$ cat config.mk
export PLATFORM = ihp-sg13g2
export DESIGN_NAME = alu_exec_unit
export DESIGN_NICKNAME = d
export VERILOG_FILES = /design/src/rtl/alu_exec_unit.sv
export SDC_FILE = /design/constraint.sdc
export NUM_CORES = 1
export LEC_CHECK = 0
export ABC_AREA = 1
export BUFFER_PORTS_ARGS = -buffer_cell sg13g2_buf_4
export CAP_MARGIN = 20
export CORE_MARGIN = 20
export CORE_UTILIZATION = 60
export DETAILED_ROUTE_END_ITERATION = 6
export PLACE_DENSITY = 0.83
export RECOVER_POWER = 100
export SLEW_MARGIN = 20
export SYNTH_ARGS = -nofsm -noshare
export SYNTH_HDL_FRONTEND = slang
export SYNTH_SLANG_ARGS = --single-unit
$ cat constraint.sdc
create_clock -name clk -period 4.5 [get_ports clk]
set_input_delay 0.675 -clock clk [delete_from_list [all_inputs] [get_ports clk]]
set_output_delay 0.675 -clock clk [all_outputs]
set_load 0.02 [all_outputs]
$ cat src/rtl/alu_exec_unit.sv
// Execute-stage ALU: single-cycle add/sub/and/xor/lui, iterative one-bit-per-cycle shifter,
// registered result with valid/ready handshakes on both sides.
module alu_exec_unit #(
   parameter int unsigned XLEN = 32,
   parameter int unsigned SHW  = 5
) (
   input  logic            clk,
   input  logic            rst_n,
   input  logic            in_valid,
   output logic            in_ready,
   input  logic [4:0]      alu_control,
   input  logic [XLEN-1:0] op_a,
   input  logic [XLEN-1:0] op_b,
   output logic            out_valid,
   input  logic            out_ready,
   output logic [XLEN-1:0] result,
   output logic            zero,
   output logic            illegal
);

   localparam logic [4:0] OpAdd = 5'b00000;
   localparam logic [4:0] OpSub = 5'b00010;
   localparam logic [4:0] OpAnd = 5'b11100;
   localparam logic [4:0] OpXor = 5'b10000;
   localparam logic [4:0] OpSll = 5'b00100;
   localparam logic [4:0] OpSrl = 5'b10100;
   localparam logic [4:0] OpSra = 5'b10110;
   localparam logic [4:0] OpLui = 5'b11111;

   localparam logic [SHW-1:0] CntOne = SHW'(1);

   typedef enum logic [1:0] {StIdle, StShift, StDone} state_e;
   typedef enum logic [1:0] {ShSll, ShSrl, ShSra} shift_e;

   state_e          r_state;
   state_e          w_state_nxt;
   shift_e          r_kind;
   shift_e          w_kind_nxt;
   logic [XLEN-1:0] r_work;
   logic [XLEN-1:0] w_work_nxt;
   logic [SHW-1:0]  r_cnt;
   logic [SHW-1:0]  w_cnt_nxt;
   logic [XLEN-1:0] r_result;
   logic [XLEN-1:0] w_result_nxt;
   logic            r_zero;
   logic            w_zero_nxt;
   logic            r_illegal;
   logic            w_illegal_nxt;

   logic [XLEN-1:0] w_op_res;
   logic            w_op_ill;
   logic            w_is_shift;
   shift_e          w_op_kind;
   logic [SHW-1:0]  w_shamt;
   logic [XLEN-1:0] w_work_step;
   logic            w_accept;

   assign w_shamt   = op_b[SHW-1:0];
   assign in_ready  = (r_state == StIdle) | ((r_state == StDone) & out_ready);
   assign w_accept  = in_valid & in_ready;
   assign out_valid = (r_state == StDone);
   assign result    = r_result;
   assign zero      = r_zero;
   assign illegal   = r_illegal;

   // Operation decode; for shifts the single-cycle result is op_a, which is what a
   // zero shift amount produces.
   always_comb begin
      w_op_res   = op_a + op_b;
      w_op_ill   = 1'b0;
      w_is_shift = 1'b0;
      w_op_kind  = ShSll;
      case (alu_control)
         OpAdd: w_op_res = op_a + op_b;
         OpSub: w_op_res = op_a - op_b;
         OpAnd: w_op_res = op_a & op_b;
         OpXor: w_op_res = op_a ^ op_b;
         OpLui: w_op_res = op_b;
         OpSll: begin
            w_is_shift = 1'b1;
            w_op_kind  = ShSll;
            w_op_res   = op_a;
         end
         OpSrl: begin
            w_is_shift = 1'b1;
            w_op_kind  = ShSrl;
            w_op_res   = op_a;
         end
         OpSra: begin
            w_is_shift = 1'b1;
            w_op_kind  = ShSra;
            w_op_res   = op_a;
         end
         default: w_op_ill = 1'b1;
      endcase
   end

   always_comb begin
      case (r_kind)
         ShSll:   w_work_step = {r_work[XLEN-2:0], 1'b0};
         ShSrl:   w_work_step = {1'b0, r_work[XLEN-1:1]};
         ShSra:   w_work_step = {r_work[XLEN-1], r_work[XLEN-1:1]};
         default: w_work_step = r_work;
      endcase
   end

   always_comb begin
      w_state_nxt   = r_state;
      w_kind_nxt    = r_kind;
      w_work_nxt    = r_work;
      w_cnt_nxt     = r_cnt;
      w_result_nxt  = r_result;
      w_zero_nxt    = r_zero;
      w_illegal_nxt = r_illegal;
      case (r_state)
         StIdle, StDone: begin
            if (w_accept) begin
               if (w_is_shift && (w_shamt != '0)) begin
                  w_state_nxt = StShift;
                  w_kind_nxt  = w_op_kind;
                  w_work_nxt  = op_a;
                  w_cnt_nxt   = w_shamt;
               end else begin
                  w_state_nxt   = StDone;
                  w_result_nxt  = w_op_res;
                  w_zero_nxt    = (w_op_res == '0);
                  w_illegal_nxt = w_op_ill;
               end
            end else if ((r_state == StDone) && out_ready) begin
               w_state_nxt = StIdle;
            end
         end
         StShift: begin
            w_work_nxt = w_work_step;
            w_cnt_nxt  = r_cnt - CntOne;
            if (r_cnt == CntOne) begin
               w_state_nxt   = StDone;
               w_result_nxt  = w_work_step;
               w_zero_nxt    = (w_work_step == '0);
               w_illegal_nxt = 1'b0;
            end
         end
         default: w_state_nxt = StIdle;
      endcase
   end

   always_ff @(posedge clk or negedge rst_n) begin
      if (!rst_n) begin
         r_state   <= StIdle;
         r_kind    <= ShSll;
         r_work    <= '0;
         r_cnt     <= '0;
         r_result  <= '0;
         r_zero    <= 1'b0;
         r_illegal <= 1'b0;
      end else begin
         r_state   <= w_state_nxt;
         r_kind    <= w_kind_nxt;
         r_work    <= w_work_nxt;
         r_cnt     <= w_cnt_nxt;
         r_result  <= w_result_nxt;
         r_zero    <= w_zero_nxt;
         r_illegal <= w_illegal_nxt;
      end
   end

endmodule

==> results of run 1 <==
==> final cells by class <==
class / instances / share of cell area, %
Clock buffer: 17 / 5.01
Clock inverter: 5 / 0.182
Inverter: 165 / 6.21
Multi-Input combinational cell: 838 / 51.2
Sequential cell: 75 / 24.6
Timing Repair Buffer: 195 / 12.8
==> kinds of logic after synthesis <==
group	share of synthesized area, %
xor gates and xnor gates	4.03
buffers and inverters	10.0
and+or+nand+nor	33.7
DFF	29.2
AOI/OAI and AO/OA	23.1
==> metal layers <==
layer | GRT usage [%] | part of all wire, %
Metal5 | 0 | 0.14
Metal2 | 30.9 | 51
Metal4 | 0.185 | 4.9
Metal3 | 18.7 | 44
==> worst max-delay path, delay by kind of cell <==
kind                      cells  cell delay (ns)
and+or+nand+nor              35             2.92
buffers and inverters        11             0.66
xor gates and xnor gates      1             0.09
==> worst paths after layout <==
| kind | startpoint | end | slack (ns) |
|---|---|---|---|
| min reg2reg | result[28] | result[28] | 0.28 |
| min in group asynchronous | rst_n | result[24] | 0.73 |
| max in group asynchronous | rst_n | result[13] | 2.72 |
| min | result[28] | result[28] | 0.28 |
| max reg2reg | r_state[0] | zero | 1.65 |
| max | op_b[0] | result[31] | 0.35 |
==> power groups by stage <==
stage / Clock, W / Combinational (W) / Sequential [W]
global placement: 0 / 0.000861 / 0.00135
CTS: 0.000777 / 0.000886 / 0.00134
global route: 0.000804 / 0.000937 / 0.00136
finish: 0.000773 / 0.000844 / 0.00134
detailed placement: 0 / 0.000877 / 0.00135
floorplan: 0 / 0.000521 / 0.00136
==> cell usage after synthesis <==
cell	count	area (um2)
nand2b_1	30	272
inv_2	8	58.1
inv_4	3	32.7
and3_1	1	12.7
nor2b_1	14	127
nand4_1	9	98.0
nand2_1	148	1070
xor2_1	3	43.5
and2_1	4	36.3
nand2b_2	4	58.1
a21o_1	8	102
buf_2	3	27.2
buf_1	38	276
dfrbpq_1	75	3670
o21ai_1	95	862
nor3_2	1	16.3
a22oi_1	28	304
nand3_1	61	553
a21oi_1	125	1130
nand2_2	30	327
a21oi_2	3	43.5
inv_1	154	838
nor3_1	8	72.6
or2_1	3	27.2
a221oi_1	32	464
nand3b_1	3	38.1
nor2b_2	2	25.4
nor4_1	8	87.1
xnor2_1	32	464
nor2_2	19	207
buf_4	2	29.0
nor2_1	167	1210
==> state kept, by name (all words and copies together) (netlist names) <==
signal / count
illegal: 1
r_cnt: 5
r_kind: 2
r_state: 2
r_work: 32
result: 32
zero: 1
==> through the flow <==
step / worst slack [ns] / power [W] / area (um2) / TNS [ns] / utilization (%)
finish: 0.348 / 0.00296 / 15000 / 0 / 74.0
global route: -0.00229 / 0.00310 / 15000 / -0.00241 / 74.0
CTS: 0.350 / 0.00301 / 15200 / 0 / 75.0
detailed placement: 0.103 / 0.00223 / 14400 / 0 / 71.2
global placement: 0.184 / 0.00221 / 14400 / 0 / 71.2
floorplan: 0.855 / 0.00189 / 12600 / 0 / -
==> repair_timing <==
action,in CTS,in global routing
setup buffers,0,12
endpoints found under the setup margin,0,3
hold buffers,0,0
==> out/qor.yml, run 1 <==
outcome:
  status: "finished, violations left"
  violations: "max-fanout violations"
yosys:
  syn_area_per_cell_um2: 11.2
  synth_cell_type_count: 32
  synthCells: 1121
  synth.yosys.seq_area_share_pct: 29.2
  synth_nets: 1194
  synth_warnings: 1
  synth-seq-cells: 75
  netlist_area_mm2: 0.0126
power_and_ir_drop:
  powerDensity_mw_per_mm2: 198
  vdd_ir_drop_max_uv: 6040
  p_clk_share_pct: 26.1
  intPower_w: 0.00208
  p_leak_nw: 407
  p_sw_share_pct: 29.8
  comb_power_share_pct: 28.5
  sequentialPowerShare_pct: 45.4
  p_sw_w: 0.000881
detailed_routing:
  dr_wl_metal3_um: 13300
  wire_per_inst_um: 23.5
  post-route-drc-count: 0
  vias: 8087
  dr_wl_metal4_um: 1480
  metal2Wirelength_um: 15600
  antenna_left: 0
  viasPerCell: 6.24
  drt-total-wl_um: 30400
  drt_iter0_markers: 574
  first_pass_iters: 5
critical_path:
  crit_required_ns: 4.68
  slowest_stage: "nand3_1"
  cp_common_cell: "nor2_2"
  cp-end-kind: "register"
  worstPathArrival_ns: 4.34
  worstRegToRegCells: 28
  crit_type: "in -> reg"
  crit_path_max_incr_delay_ns: 0.17
  critical_path.startpoint_type: "primary input"
  cp_max_fo: 5
global_routing:
  grt_remaining_overflow: 0
  grt_pass1_vias: 7879
  globalRouteTotalUtil_pct: 12.1
  grt_max_degree: 17
  grt_pass1_wl_um: 48900
  grt_antenna_before_repair: 0
cts:
  cts-resized-gates: 0
  worstSkewPairLatency_ns: 0.29
  clock-root-buffer: "buf_8"
  cts_buffer_depth: 2
  numCtsBuffers: 17
  cts_max_level: 4
  cts_sinks: 75
  path_clk_slew_ns: 0.03
  cts_tree: "built"
final_layout:
  final_common_cell: "nor2_1"
  stdcell_count: 1295
  area_delta_synth_final_pct: 18.7
  diodes: 0
  drive_above_1_share_pct: 12.0
  multi_input_area_mm2: 0.00765
  layout_common_cells: "nor2_1 (167), inv_1 (159), nand2_1 (150)"
  regArea_mm2: 0.00367
  num-nets-final: 1365
  fill_cells: 1051
die:
  taps: 0
  io_pins: 109
  core_area_mm2: 0.0202
  die_h_um: 185
  start_util_pct: 62.3
  std_cell_rows: 37
  die_width_um: 185
  fp.dieArea_mm2: 0.0342
placed_design:
  place_inst: 1261
  place_congestion: 0.506
  place_hpwl_um: 24400
  portBuffers: 108
timing:
  whs_ns: 0.285
  drv_fanout: 1
  setup_viol: 0
  finClkSkew_ns: 0.00467
  post-route-period-util_pct: 92.3
  min_period_ns: 4.15
  maxSlewViolCount: 0
  finalHoldViolations: 0
  fmax_mhz: 241
  tightest_slew_ns: 0.300
  relSlewSlack_pct: 88.0
min_path:
  min_path_cells: 2
  min_path_type: "reg -> reg"
run:
  drv_cap: 0
Power figures use the tool's default switching activity.
==> run 2, diff against run 1 <==
- CAP_MARGIN: 20 -> unset
- GPL_TIMING_DRIVEN: unset -> 0
==> out/qor.yml, run 2 (synthesis results as in run 1) <==
outcome:
  status: "finished, violations left"
  violations: "max-fanout violations"
cts:
  worstSkewPairLatency_ns: 0.29  # about the same
  cts_tree: "built"
  cts_max_level: 4  # unchanged
  numCtsBuffers: 17  # unchanged
  clock-root-buffer: "buf_8"
  cts_buffer_depth: 2  # unchanged
  path_clk_slew_ns: 0.03  # about the same
  cts_sinks: 75  # unchanged
critical_path:
  rr_endpoint: "zero"
  cp_max_fo: 5  # unchanged
  crit_type: "in -> reg"
  r2r-start: "r_state[0]"
  cp-end-kind: "register"
  cp-endpoint: "zero"
  regToRegSetupSlack_ns: 1.38  # -0.27 ns
  slowest_stage: "nand3_1"
  critical_path.startpoint_type: "primary input"
  startpoint: "op_b[0]"
  worstRegToRegCells: 30  # +7.1%
  critPathTopFamily: "simple AND/OR/NAND/NOR gates"
  crit_required_ns: 4.67  # about the same
  crit_path_max_incr_delay_ns: 0.17  # about the same
  worstPathArrival_ns: 4.34  # about the same
  cp_common_cell: "nor2_2"
  crit_cells: 45  # -4.3%
  cp.buffers_inverters: 10  # -1
placed_design:
  portBuffers: 108  # unchanged
  place_inst: 1284  # +1.8%
  place_hpwl_um: 26500  # +8.8%
  pre_cts_ws_ns: -0.0338  # -0.137 ns
  place_congestion: 0.506  # about the same
die:
  core_area_mm2: 0.0202  # unchanged
  start_util_pct: 62.3  # unchanged
  fp.dieArea_mm2: 0.0342  # unchanged
  die_width_um: 185  # unchanged
  die_h_um: 185  # unchanged
  std_cell_rows: 37  # unchanged
  io_pins: 109  # unchanged
  taps: 0  # unchanged
timing:
  whs_ns: 0.288  # +0.00271 ns
  post-route-period-util_pct: 92.9  # +0.59 points
  maxSlewViolCount: 0  # unchanged
  setup_viol: 0  # unchanged
  fmax_mhz: 239  # -0.63%
  min_period_ns: 4.18  # +0.0264 ns
  fin_setup_tns_ns: 0  # unchanged
  drv_fanout: 1  # unchanged
  tightest_slew_ns: 0.305  # +0.00450 ns
  finalHoldViolations: 0  # unchanged
  finalWorstSetupSlack_ns: 0.322  # -0.0264 ns
  finClkSkew_ns: 0.00610  # +0.00143 ns
  relSlewSlack_pct: 87.8  # -0.18 points
power_and_ir_drop:
  p_sw_share_pct: 30.1  # +0.37 points
  p_clk_share_pct: 25.6  # -0.5 points
  p_leak_nw: 402  # -1.3%
  p_sw_w: 0.000900  # +2.1%
  sequentialPowerShare_pct: 45.3  # about the same
  comb_power_share_pct: 29.1  # +0.6 points
  intPower_w: 0.00209  # +0.35%
  vdd_ir_drop_max_uv: 3430  # -43%
  powerDensity_mw_per_mm2: 197  # -0.53%
global_routing:
  grt-busiest-layer: "Metal2"
  use_metal3_pct: 21.0  # +2.3 points
  grt_pass1_wl_um: 51500  # +5.2%
  globalRouteTotalUtil_pct: 13.0  # +0.86 points
  grt_remaining_overflow: 0  # unchanged
  grt_max_degree: 17  # unchanged
  use_metal2_pct: 31.2  # +0.30 points
  grt_antenna_before_repair: 0  # unchanged
  grt_pass1_vias: 7909  # +0.38%
  grt_use_metal4_pct: 0.768  # +0.58 points
final_layout:
  final_common_cell: "nor2_1"
  drive_above_1_share_pct: 12.6  # +0.57 points
  num-nets-final: 1386  # +1.5%
  diodes: 0  # unchanged
  layout_common_cells: "nor2_1 (167), inv_1 (158), nand2_1 (148)"
  area_delta_synth_final_pct: 20.4
  fin_util_pct: 75.1  # +1.1 points
  stdcell_count: 1316  # +1.6%
min_path:
  hold_start: "result[4]"
  min_path_type: "reg -> reg"
detailed_routing:
  dr_wl_metal4_um: 2440  # +65%
  post-route-drc-count: 0  # unchanged
  metal2Wirelength_um: 15500  # -0.71%
  dr_wl_metal3_um: 14900  # +12%
  viasPerCell: 6.27  # +0.40%
  vias: 8251  # +2.0%
  antenna_left: 0  # unchanged
  drt_iter0_markers: 535  # -6.8%
  first_pass_iters: 4  # -1
  drt-total-wl_um: 32900  # +8.2%
  wire_per_inst_um: 25.0  # +6.5%
run:
  drv_cap: 0  # unchanged
==> run 2: worst reg2reg max path: cells and delay by family (launching register included) <==
family,cells,stage delay [ns]
compound gates,1,0.06
flops,1,0.18
simple gates,25,2.37
buf+inv,4,0.37
==> run 2: how the worst min path moves through the flow <==
stage / slack [ns] / endpoint / cells past startpoint
floorplan: 0.29 / r_work[31] / 2
global placement: 0.28 / result[4] / 2
global route: 0.31 / result[1] / 2
CTS: 0.29 / result[4] / 2
finish: 0.29 / result[4] / 2
detailed placement: 0.28 / result[4] / 2
==> run 2: final cells by class <==
class / count / area (um2)
Multi-Input combinational cell: 838 / 7660
Fill cell: 1036 / 5040
Sequential cell: 75 / 3670
Timing Repair Buffer: 173 / 1790
Inverter: 165 / 934
Clock buffer: 17 / 749
Buffer: 43 / 332
Clock inverter: 5 / 27.2
==> run 2: metrics by stage <==
| stage | cell area, um2 | total power, W |
|---|---|---|
| after floorplan | 12600 | 0.00189 |
| after global placement | 14200 | 0.00220 |
| after detailed placement | 14600 | 0.00225 |
| after CTS | 15300 | 0.00303 |
| after global routing | 15200 | 0.00312 |
| final | 15200 | 0.00299 |
==> run 2: power groups by stage <==
stage                     logic [W]  registers [W]  clock network [W]
final                      0.000868        0.00135           0.000765
after global placement     0.000850        0.00135                  0
after CTS                  0.000906        0.00135           0.000769
after floorplan            0.000521        0.00136                  0
after global routing       0.000954        0.00137           0.000793
after detailed placement   0.000896        0.00135                  0
==> run 2: what timing repair did <==
item	4_1_cts	5_1_grt
resized for setup	0	3
endpoints found under the setup margin	0	5
setup buffers	0	10
hold buffers	0	0
==> run 2: metal layers <==
layer	up-vias	share of wire (%)
Metal4	17	7.4
Metal2	3672	47
Metal1	4141	-
Metal3	421	45
Metal5	-	0.45
